==> config.mk <==
export PLATFORM = ihp-sg13g2
export DESIGN_NAME = ej5_bcd_multiplier
export DESIGN_NICKNAME = d
export VERILOG_FILES = /design/src/rtl/ej5_bcd_multiplier.sv
export SDC_FILE = /design/constraint.sdc
export NUM_CORES = 1
export LEC_CHECK = 0
export BUFFER_PORTS_ARGS = -buffer_cell sg13g2_buf_2
export CELL_PAD_IN_SITES_DETAIL_PLACEMENT = 2
export CELL_PAD_IN_SITES_GLOBAL_PLACEMENT = 2
export CORE_MARGIN = 20
export CORE_UTILIZATION = 35
export CTS_CLUSTER_DIAMETER = 100
export DETAILED_ROUTE_END_ITERATION = 8
export MAX_ROUTING_LAYER = Metal4
export PLACE_DENSITY = 0.85
export SYNTH_ARGS = -nofsm -noshare
export SYNTH_HDL_FRONTEND = slang
export SYNTH_SLANG_ARGS = --single-unit
==> constraint.sdc <==
create_clock -name clk -period 3.2 [get_ports clk]
set_input_delay 0.8 -clock clk [delete_from_list [all_inputs] [get_ports clk]]
set_output_delay 0.8 -clock clk [all_outputs]
set_load 0.03 [all_outputs]
==> src/rtl/ej5_bcd_multiplier.sv <==
// Single-digit BCD multiplier: two BCD digits in, packed two-digit BCD product out.
// Registered outputs, one-cycle latency, one product per clock.
module ej5_bcd_multiplier (
  input  logic       clk,
  input  logic       rst,
  input  logic       in_valid,
  input  logic [3:0] x1,
  input  logic [3:0] x2,
  output logic [7:0] y,
  output logic       out_valid,
  output logic       err
);

  logic        illegal;
  logic [7:0]  prod_bin;
  logic [11:0] bcd;
  logic [7:0]  y_d;

  logic [7:0]  y_q;
  logic        valid_q;
  logic        err_q;

  // Double-dabble on the binary product. The hundreds nibble only matters for
  // out-of-range digits, whose result is forced to zero anyway.
  always_comb begin
    illegal  = (x1 > 4'd9) || (x2 > 4'd9);
    prod_bin = {4'b0000, x1} * {4'b0000, x2};
    bcd      = 12'h000;
    for (int i = 7; i >= 0; i--) begin
      if (bcd[3:0] >= 4'd5)  bcd[3:0]  = bcd[3:0]  + 4'd3;
      if (bcd[7:4] >= 4'd5)  bcd[7:4]  = bcd[7:4]  + 4'd3;
      if (bcd[11:8] >= 4'd5) bcd[11:8] = bcd[11:8] + 4'd3;
      bcd = {bcd[10:0], prod_bin[i]};
    end
    y_d = illegal ? 8'h00 : bcd[7:0];
  end

  always_ff @(posedge clk) begin
    if (rst) begin
      y_q     <= 8'h00;
      valid_q <= 1'b0;
      err_q   <= 1'b0;
    end else if (in_valid) begin
      y_q     <= y_d;
      valid_q <= 1'b1;
      err_q   <= illegal;
    end else begin
      valid_q <= 1'b0;
    end
  end

  assign y         = y_q;
  assign out_valid = valid_q;
  assign err       = err_q;

endmodule

---- After elaboration in Yosys (flattened, before gate mapping) ----
Index checks and enable logic that the tools add are counted.
storage, ports and cells
  bits in registers ....................... 10
  latch bits .............................. 0
  memory bits (writable) .................. 0
  bits in read-only memories .............. 0
  output and inout port bits .............. 10
  word-level logic and storage cells ...... 30
  memories kept ........................... 0
cells by class
  add/subtract/negate cells ............... 7
  multipliers ............................. 1
  divide/modulo/power cells ............... 0
  $lt $le $gt $ge ......................... 9
  equal/unequal tests ..................... 0
  shift-type cells ........................ 0
  mux-type cells .......................... 9
  bitwise operators ....................... 0
  reduce and logical (&&, ||, !) cells .... 1
operator list
  cell                   number
  $ge A4 B3 Y1 const B   5
  $mux W4                5
  $add A4 B2 Y4 const B  4
  $gt A4 B4 Y1 const B   2
  $mul A4 B4 Y8          1
  $mux W8                1
  $add A3 B2 Y3 const B  2
  $ge A3 B3 Y1 const B   2
  $mux W3                2
  $add A3 B2 Y4 const B  1
  $logic_or A1 B1 Y1     1
  $mux W1                1

---- Longest topological paths before layout ----
Gate-level depths: netlist of run 1.
  word-level depth ........................ 12
  gate-level depth with buffers ........... 15
  depth with buffers taken out ............ 12

---- Worst setup path before layout of run 1 ----
OpenSTA, ideal clock, no wires.
  path kind ............................... input to register
  start point ............................. input port x1[0]
  end point ............................... register y_q[3], in the netlist y[3]
  setup time .............................. 0.122 ns
  arrival time ............................ 2.504 ns
  path slack .............................. 0.573 ns
  cell stages on the path ................. 15
  cells stage by stage .................... buf_8 nand3b_1 nand3_1 a221oi_1 buf_2 o21ai_1 a221oi_1 xor2_1 buf_8 nor3_1 o21ai_1 nand4_1 o21ai_1 and2_1 o21ai_1
on the way
  word-level cells in the longest chain between the ends .. 12
RTL lines
  item                                           RTL line  RTL
  start: declaration                             7         input logic [3:0] x1,
  $mul A4 B4 Y8                                  27        prod_bin = {4'b0000, x1} * {4'b0000, x2};
  $add A3 B2 Y4 or $ge A3 B3 Y1 (tied branches)  30        if (bcd[3:0] >= 4'd5) bcd[3:0] = bcd[3:0] + 4'd3;
  $mux W4                                        30
  $add A4 B2 Y4 or $ge A4 B3 Y1 (tied branches)  30
  $mux W4                                        30
  $add A4 B2 Y4 or $ge A4 B3 Y1 (tied branches)  30
  $mux W4                                        30
  $ge A4 B3 Y1 or $add A4 B2 Y4 (tied branches)  30
  $mux W4                                        30
  $add A4 B2 Y4 or $ge A4 B3 Y1 (tied branches)  30
  $mux W4                                        30
  $mux W8 (*)                                    35        y_d = illegal ? 8'h00 : bcd[7:0];
  end signal: assignment                         44        y_q <= y_d;
  end: declaration                               19        logic [7:0] y_q;
Mark *: on every way between the ends. The rest lies on a longest branch, timed or not.
A chain may end at the register's enable or synchronous reset.

---- Worst setup path in the final report of run 1 ----
  start point ............................. input port x1[1]
  end point ............................... register y_q[1], in the netlist y[1]
on the way
  word-level cells in the longest chain between the ends .. 12
RTL lines
  item                                           RTL line
  $mul A4 B4 Y8                                  27
  $add A3 B2 Y4 or $ge A3 B3 Y1 (tied branches)  30
  $mux W4                                        30
  $add A4 B2 Y4 or $ge A4 B3 Y1 (tied branches)  30
  $mux W4                                        30
  $add A4 B2 Y4 or $ge A4 B3 Y1 (tied branches)  30
  $mux W4                                        30
  $ge A4 B3 Y1 or $add A4 B2 Y4 (tied branches)  30
  $mux W4                                        30
  $ge A4 B3 Y1                                   30
  $mux W4                                        30
  $mux W8 (*)                                    35
Marks and branches as above.

==> results.sh, run 1 <==
export IMPL_fin_crit_sh=0.916
export IMPL_setup_tns_ns=0
export IMPL_comb_power_share=0.530
export IMPL_num_nets_final=312
export IMPL_worstPathArrival_ns=2.97
export IMPL_drtPass1Iterations=4
export IMPL_slew_headroom=0.854
export IMPL_grt_pass1_wl_microns=13700
export IMPL_antenna_found_initial=0
export IMPL_rows=23
export IMPL_diodes=0
export IMPL_cts_tree="built"
export IMPL_drt_total_wl_microns=8220
export IMPL_tap_cells=0
export IMPL_area_delta_synth_final_pct=9.15
export IMPL_insertion_delay_ns=0.16
export IMPL_grt_remaining_overflow=0
export IMPL_cts_path_max_buffers=2
export IMPL_cp_data_required_time_ns=3.24
export IMPL_hold_viol=0
export IMPL_switching_share=0.405
export IMPL_die_x_microns=131
export IMPL_cts_sinks=10
export IMPL_syn_inst=256
export IMPL_outcome="completed"
export IMPL_ctsRootBufferMaster="buf_4"
export IMPL_dr_wl_metal4_microns=285
export IMPL_cp_start_kind="input pin"
export IMPL_fin_crit_ns=2.93
export IMPL_hpwl_microns=6860
export IMPL_dieHeight_microns=131
export IMPL_vias=2020
export IMPL_ios=21
export IMPL_grtUsageTotal=0.0919
export IMPL_post_drt_wl_per_cell_microns=27.5
export IMPL_rsz0062_at_grt="no"
export IMPL_metal2Wirelength_microns=4690
export IMPL_h_tree_depth=1
export IMPL_peakVddDrop_v=0.00103
export IMPL_drive_above_1_share=0.0870
export IMPL_critPathMaxStageDelay_ns=0.34
export IMPL_drv_cap=0
export IMPL_core_sq_um=7890
export IMPL_worstSetupEndpointType="register"
export IMPL_grt_pass1_vias=2165
export IMPL_synth_largest_area_cell="dfrbpq_1"
export IMPL_initial_core_util=0.370
export IMPL_synth_top_flop_cell="dfrbpq_1"
export IMPL_crit_path_top_delay_cell="nor4_1"
export IMPL_drv_fanout=0
export IMPL_grt_max_degree=9
export IMPL_viasPerCell=6.76
export IMPL_routed_top_layer="Metal4"
export IMPL_fmax_mhz=341
export IMPL_criticalPathCategory="in -> reg"
export IMPL_power_density_nw_per_um2=171
export IMPL_yosysTopAreaCellShare=0.168
export IMPL_drc=0
export IMPL_avgSynthCellArea_sq_um=11.4
export IMPL_cts_buffers=3
export IMPL_finClkSkew_ns=0
export IMPL_crit_path_cell_trace="buf_2 -> buf_1 -> nand2_1 -> xor2_1 -> xnor2_1 -> a21oi_1 -> a221oi_1 -> or3_1 -> nor4_1 -> a22oi_1 -> a21oi_1 -> or2_1 -> a21oi_1 -> o21ai_1"
export IMPL_clkPwrFrac=0.112
export IMPL_fillers=611
export IMPL_synth_cell_types=29
export IMPL_wl_metal3_microns=3240
export IMPL_yosysWarnings=1
export IMPL_setup_violations_final=0
export IMPL_drtIter0Drc=145
export IMPL_cts_setup_buffers=0
export IMPL_crit_top_cell="a21oi_1"
export IMPL_ant_nets=0
export IMPL_power_leakage_nw=291
export IMPL_hold_path_class="reg -> reg"
export IMPL_internal_power_uw=323
export IMPL_tightest_slew_ns=0.366
export IMPL_routabilityCongestion=0.612
export IMPL_clk_pin_slew_ns=0.04
export IMPL_synth_area_sq_um=2920
export IMPL_ys_seq_elements=10
export IMPL_cp_max_fo=8
export IMPL_synth_area_leaders="dfrbpq_1, o21ai_1, nand2_1, a21oi_1, nand3_1"
export IMPL_power_frac_seq=0.357
export IMPL_portBuffers=20
export IMPL_die_area_sq_um=17200
export IMPL_whs_ns=0.299
export IMPL_drv_slew=0
export IMPL_p_sw_uw=220
export IMPL_yosysSeqAreaShare=0.168
==> what timing repair did <==
| action | CTS | global route |
|---|---|---|
| hold buffers | 0 | 0 |
| gates resized for setup | 0 | 1 |
| setup endpoints to repair | 0 | 3 |
==> synth_stat cells (4+ instances only) <==
library cell  instances
buf_1                 6
a22oi_1              10
xor2_1                5
or2_1                 4
o21ai_1              31
nand2_1              33
buf_8                 6
nor2_1               23
and2_1                5
nand4_1               5
a21o_1                8
nand3_1              21
a221oi_1              6
nand2b_1              4
a21oi_1              24
dfrbpq_1             10
and4_1                4
inv_1                 6
xnor2_1              10
nor3_1               13
buf_2                 6
==> metrics by stage <==
step	instances	util	area (sq um)	setup WS, ns	power, mW
2_1_floorplan	265	-	2980	0.573	0.400
3_3_place_gp	296	0.398	3140	0.165	0.466
3_5_place_dp	296	0.398	3140	0.0443	0.483
4_1_cts	299	0.403	3180	0.211	0.546
5_1_grt	299	0.403	3180	0.00478	0.582
6_report	299	0.403	3180	0.268	0.543
==> final cells by class <==
class | instances | area, sq um | area share
Tie cell | 10 | 72.6 | 0.0228
Inverter | 6 | 32.7 | 0.0103
Multi-Input combinational cell | 221 | 2150 | 0.676
Clock buffer | 3 | 43.5 | 0.0137
Sequential cell | 10 | 490 | 0.154
Timing Repair Buffer | 49 | 394 | 0.124
==> power groups by stage <==
| stage | combinational (mW) | clock [mW] | sequential [mW] |
|---|---|---|---|
| 4_1_cts | 0.289 | 0.0623 | 0.194 |
| 3_3_place_gp | 0.271 | 0 | 0.195 |
| 2_1_floorplan | 0.192 | 0 | 0.208 |
| 5_1_grt | 0.320 | 0.0674 | 0.195 |
| 3_5_place_dp | 0.287 | 0 | 0.196 |
| 6_report | 0.288 | 0.0609 | 0.194 |
==> critical path, delay by kind of cell <==
family                 cells  cell delay, ns
buffers and inverters      2            0.23
XOR/XNOR                   2            0.29
AO/OA/AOI/OAI              6            0.79
AND/OR/NAND/NOR            4            0.86
==> layout by cell type, fill, tap and decap left out, types with 2 or more instances in the layout <==
cell type  instances
nor4_1             3
or2_1              4
nand4_1            5
nand2_1           33
and2_1             5
xnor2_1           10
nand2b_1           4
a21o_1             8
a21oi_1           24
dfrbpq_1          10
nor2b_1            3
a22oi_1           10
and3_1             3
nor3_1            13
a221oi_1           6
inv_1              6
mux2_1             2
o21ai_1           31
nand3_1           21
and4_1             4
nor2_1            22
tiehi             10
buf_2             21
nand3b_1           2
buf_1             28
xor2_1             5
buf_4              3
==> sequential cells by signal (all words and copies together) (netlist names) <==
register,count
out_valid,1
y,8
err,1
==> layer usage <==
metal | global-route usage | vias to the layer above
Metal1 | - | 1005
Metal2 | 0.187 | 977
Metal4 | 0.000814 | 0
Metal3 | 0.0892 | 38
Metal5 | - | -
==> path summary, 6_finish.rpt <==
| kind | start | to | slack, ns | depth (start not counted) |
|---|---|---|---|---|
| hold reg to reg | y[0] | y[0] | 0.30 | 2 |
| hold / removal | y[0] | y[0] | 0.30 | 2 |
| setup / recovery | x1[1] | y[1] | 0.27 | 14 |
| setup reg to reg | y[1] | y[1] | 2.37 | 5 |
==> logic make-up after synthesis <==
logic type	count (synthesis)	synth area share
compound gates	80	0.278
simple gates	124	0.371
mux	2	0.0124
xor+xnor	15	0.0747
flops	10	0.168
buf+inv	24	0.0934
other cells	1	0.00249
(Power assumes the default switching activity.)
==> run 2, diff against run 1 <==
RECOVER_POWER = 100   (was not set)
==> results.sh, run 2 (synthesis gave the netlist of run 1 again) <==
export IMPL_outcome="completed"
export IMPL_drv_cap=0
export IMPL_ant_nets=0
export IMPL_power_leakage_nw=291
export IMPL_num_nets_final=312
export IMPL_fin_util=0.401
export IMPL_worstPathArrival_ns=2.97
export IMPL_routabilityCongestion=0.612
export IMPL_largest_reg_flops=8
export IMPL_drive_above_1_share=0.0502
export IMPL_antenna_found_initial=0
export IMPL_setup_violations_final=0
export IMPL_die_x_microns=131
export IMPL_drv_fanout=0
export IMPL_grt_max_degree=9
export IMPL_tightest_slew_ns=0.369
export IMPL_fin_cells=299
export IMPL_cp_data_required_time_ns=3.24
export IMPL_setup_ws_ns=0.270
export IMPL_hold_path_class="reg -> reg"
export IMPL_drtIter0Drc=133
export IMPL_dieHeight_microns=131
export IMPL_path_buf_inv=2
export IMPL_crit_top_cell="a21oi_1"
export IMPL_grt_remaining_overflow=0
export IMPL_core_sq_um=7890
export IMPL_grt_pass1_vias=2165
export IMPL_whs_ns=0.299
export IMPL_crit_path_top_delay_cell="nor4_1"
export IMPL_power_density_nw_per_um2=171
export IMPL_ios=21
export IMPL_critPathMaxStageDelay_ns=0.34
export IMPL_rows=23
export IMPL_worstSetupEndpointType="register"
export IMPL_fillers=617
export IMPL_ctsRootBufferMaster="buf_4"
export IMPL_final_common_cell="buf_1"
export IMPL_fin_crit_sh=0.916
export IMPL_peakVddDrop_v=0.00127
export IMPL_fin_crit_ns=2.93
export IMPL_total_power_uw=540
export IMPL_drc=0
export IMPL_path_delay_family="simple AND/OR/NAND/NOR gates"
export IMPL_hpwl_microns=6860
export IMPL_cts_sinks=10
export IMPL_cp_start_kind="input pin"
export IMPL_grtUsageTotal=0.0919
export IMPL_drtPass1Iterations=4
export IMPL_post_place_cells=296
export IMPL_rsz0062_at_grt="no"
export IMPL_post_drt_wl_per_cell_microns=27.5
export IMPL_drv_slew=0
export IMPL_drt_total_wl_microns=8230
export IMPL_finClkSkew_ns=0
export IMPL_die_area_sq_um=17200
export IMPL_dp_slack_ns=0.0443
export IMPL_cts_path_max_buffers=2
export IMPL_tap_cells=0
export IMPL_post_route_cell_area_sq_um=3160
export IMPL_setup_tns_ns=0
export IMPL_slew_headroom=0.853
export IMPL_vias=2039
export IMPL_crit_path_cell_trace="buf_2 -> buf_1 -> nand2_1 -> xor2_1 -> xnor2_1 -> a21oi_1 -> a221oi_1 -> or3_1 -> nor4_1 -> a22oi_1 -> a21oi_1 -> or2_1 -> a21oi_1 -> o21ai_1"
export IMPL_insertion_delay_ns=0.16
export IMPL_diodes=0
export IMPL_place_area_sq_um=3140
export IMPL_h_tree_depth=1
export IMPL_criticalPathCategory="in -> reg"
export IMPL_final_cell_mix="buf_1, nand2_1, o21ai_1"
export IMPL_cts_tree="built"
export IMPL_cts_buffers=3
export IMPL_cp_max_fo=8
export IMPL_portBuffers=20
export IMPL_initial_core_util=0.370
export IMPL_area_delta_synth_final_pct=8.46
export IMPL_grt_pass1_wl_microns=13700
export IMPL_clk_pin_slew_ns=0.04
export IMPL_hold_viol=0
export IMPL_viasPerCell=6.82
export IMPL_fmax_mhz=341
run 2: tightest hold or removal path, cell delays in order (launching register included):
cell	delay, ns
dfrbpq_1	0.18
nand2_1	0.04
a21oi_1	0.05
run 2: worst paths after layout:
check,to,cells after the start,from,slack [ns]
hold / removal,y[0],2,y[0],0.30
hold reg to reg,y[0],2,y[0],0.30
setup reg to reg,y[1],5,y[1],2.38
setup / recovery,y[1],14,x1[1],0.27
run 2: metal layers:
metal   track usage  vias to the layer above  wire (microns)  part of all wire
Metal1            -                     1004               -                 -
Metal2        0.187                      987            4740              0.58
Metal3       0.0892                       48            3210              0.39
Metal4     0.000814                        0             273             0.033
Metal5            -                        -               0                 0
run 2: final cells by class:
class	count	area (sq um)	share of cell area
Tie cell	10	72.6	0.0229
Timing Repair Buffer	49	374	0.118
Multi-Input combinational cell	221	2150	0.680
Sequential cell	10	490	0.155
Clock buffer	3	43.5	0.0138
Inverter	6	32.7	0.0103
run 2: report_power, final:
part | switching, mW | total, mW | internal [mW]
Sequential | 0.00537 | 0.194 | 0.189
Clock | 0.0256 | 0.0602 | 0.0343
Combinational | 0.189 | 0.286 | 0.0968
Total | 0.220 | 0.540 | 0.320
run 2: timing repair:
action,in CTS,in global routing
setup buffers,0,0
setup endpoints to repair,0,3
resized for setup,0,1
hold buffers,0,0
hold endpoints to repair,0,0
==> run 3, diff against run 2 <==
clock period = 3.75 ns   (was 3.2 ns; I/O delays follow)
==> results.sh, run 3 (synthesis gave the netlist of run 1 again) <==
export IMPL_cp_max_fo=8
export IMPL_cts_buffers=3
export IMPL_drtIter0Drc=79
export IMPL_initial_core_util=0.370
export IMPL_worstPathArrival_ns=3.39
export IMPL_crit_top_cell="o21ai_1"
export IMPL_grt_remaining_overflow=0
export IMPL_diodes=0
export IMPL_viasPerCell=6.54
export IMPL_hold_path_class="reg -> reg"
export IMPL_rsz0062_at_grt="no"
export IMPL_die_x_microns=131
export IMPL_vias=1910
export IMPL_grtUsageTotal=0.0818
export IMPL_fin_crit_sh=0.892
export IMPL_fmax_mhz=299
export IMPL_multi_input_area_sq_um=2150
export IMPL_num_nets_final=305
export IMPL_cts_resized=0
export IMPL_setup_ws_ns=0.404
export IMPL_worstSetupEndpointType="register"
export IMPL_ant_nets=0
export IMPL_finClkSkew_ns=0
export IMPL_grt_max_degree=9
export IMPL_slew_headroom=0.799
export IMPL_cts_hold_buffers=0
export IMPL_cp_data_required_time_ns=3.79
export IMPL_drv_slew=0
export IMPL_dieHeight_microns=131
export IMPL_setup_violations_final=0
export IMPL_dp_slack_ns=0.238
export IMPL_drv_cap=0
export IMPL_tightest_slew_ns=0.504
export IMPL_path_buf_inv=4
export IMPL_whs_ns=0.286
export IMPL_final_cell_mix="nand2_1, buf_1, o21ai_1"
export IMPL_ctsRootBufferMaster="buf_4"
export IMPL_rows=23
export IMPL_total_power_uw=448
export IMPL_hold_viol=0
export IMPL_power_density_nw_per_um2=144
export IMPL_routabilityCongestion=0.613
export IMPL_largest_reg_flops=8
export IMPL_cts_setup_buffers=0
export IMPL_criticalPathCategory="in -> reg"
export IMPL_drt_total_wl_microns=7590
export IMPL_final_common_cell="nand2_1"
export IMPL_grt_pass1_vias=2027
export IMPL_setup_tns_ns=0
export IMPL_seqCellArea_sq_um=490
export IMPL_fin_crit_ns=3.35
export IMPL_outcome="completed"
export IMPL_tap_cells=0
export IMPL_cts_tree="built"
export IMPL_area_delta_synth_final_pct=6.60
export IMPL_fillers=625
export IMPL_hpwl_microns=6340
export IMPL_clk_pin_slew_ns=0.04
export IMPL_peakVddDrop_v=0.00134
export IMPL_ios=21
export IMPL_drtPass1Iterations=4
export IMPL_cp_start_kind="input pin"
export IMPL_cts_sinks=10
export IMPL_die_area_sq_um=17200
export IMPL_antenna_found_initial=0
export IMPL_cts_path_max_buffers=2
export IMPL_critPathMaxStageDelay_ns=0.29
export IMPL_drive_above_1_share=0.0479
export IMPL_grt_pass1_wl_microns=12300
export IMPL_drc=0
export IMPL_crit_path_top_delay_cell="a221oi_1"
export IMPL_power_leakage_nw=292
export IMPL_path_delay_family="compound AO/OA/AOI/OAI gates"
export IMPL_h_tree_depth=1
export IMPL_post_drt_wl_per_cell_microns=26.0
export IMPL_drv_fanout=0
export IMPL_insertion_delay_ns=0.17
export IMPL_portBuffers=20
export IMPL_core_sq_um=7890
export IMPL_crit_path_cell_trace="buf_2 -> buf_1 -> nand2_1 -> and4_1 -> a221oi_1 -> buf_1 -> o21ai_1 -> a221oi_1 -> a21oi_1 -> nor2_1 -> buf_1 -> a22oi_1 -> o21ai_1 -> o21ai_1 -> and2_1 -> o21ai_1"
## run 3: final timing paths
| path | start | to | slack (ns) | cells past startpoint |
|---|---|---|---|---|
| worst max register to register | y[1] | y[1] | 2.98 | 5 |
| worst min-delay path | y[3] | y[3] | 0.29 | 2 |
| worst max-delay path | x1[1] | y[3] | 0.40 | 16 |
| worst min register to register | y[3] | y[3] | 0.29 | 2 |
## run 3: final cells by class
| cell class | count | area share |
|---|---|---|
| clock buffer | 3 | 0.0140 |
| multi-input combinational | 221 | 0.691 |
| sequential | 10 | 0.158 |
| timing repair buffer | 42 | 0.104 |
| inverter | 6 | 0.0105 |
| tie | 10 | 0.0234 |
## run 3: routing by layer
layer,vias up,wire length (microns),part of all wire,track usage
Metal4,0,94,0.012,0
Metal2,903,4320,0.57,0.155
Metal3,21,3180,0.42,0.0880
Metal5,-,0,0,-
Metal1,986,-,-,-
## run 3: through the flow
stage          instance area, sq um  std cells   util
2_1_floorplan                  2980        265      -
3_3_place_gp                   3090        289  0.391
3_5_place_dp                   3090        289  0.391
4_1_cts                        3130        292  0.397
5_1_grt                        3110        292  0.394
6_report                       3110        292  0.394
## run 3: worst min-delay path, delay by kind of cell, from the launching register on
family	cells	cell delay (ns)
simple gates	1	0.04
flops	1	0.18
compound gates	1	0.04
## run 3: power breakdown
| group | internal, mW | switching (mW) | total, mW |
|---|---|---|---|
| registers | 0.161 | 0.00335 | 0.164 |
| clock network | 0.0293 | 0.0222 | 0.0518 |
| logic | 0.0785 | 0.153 | 0.231 |
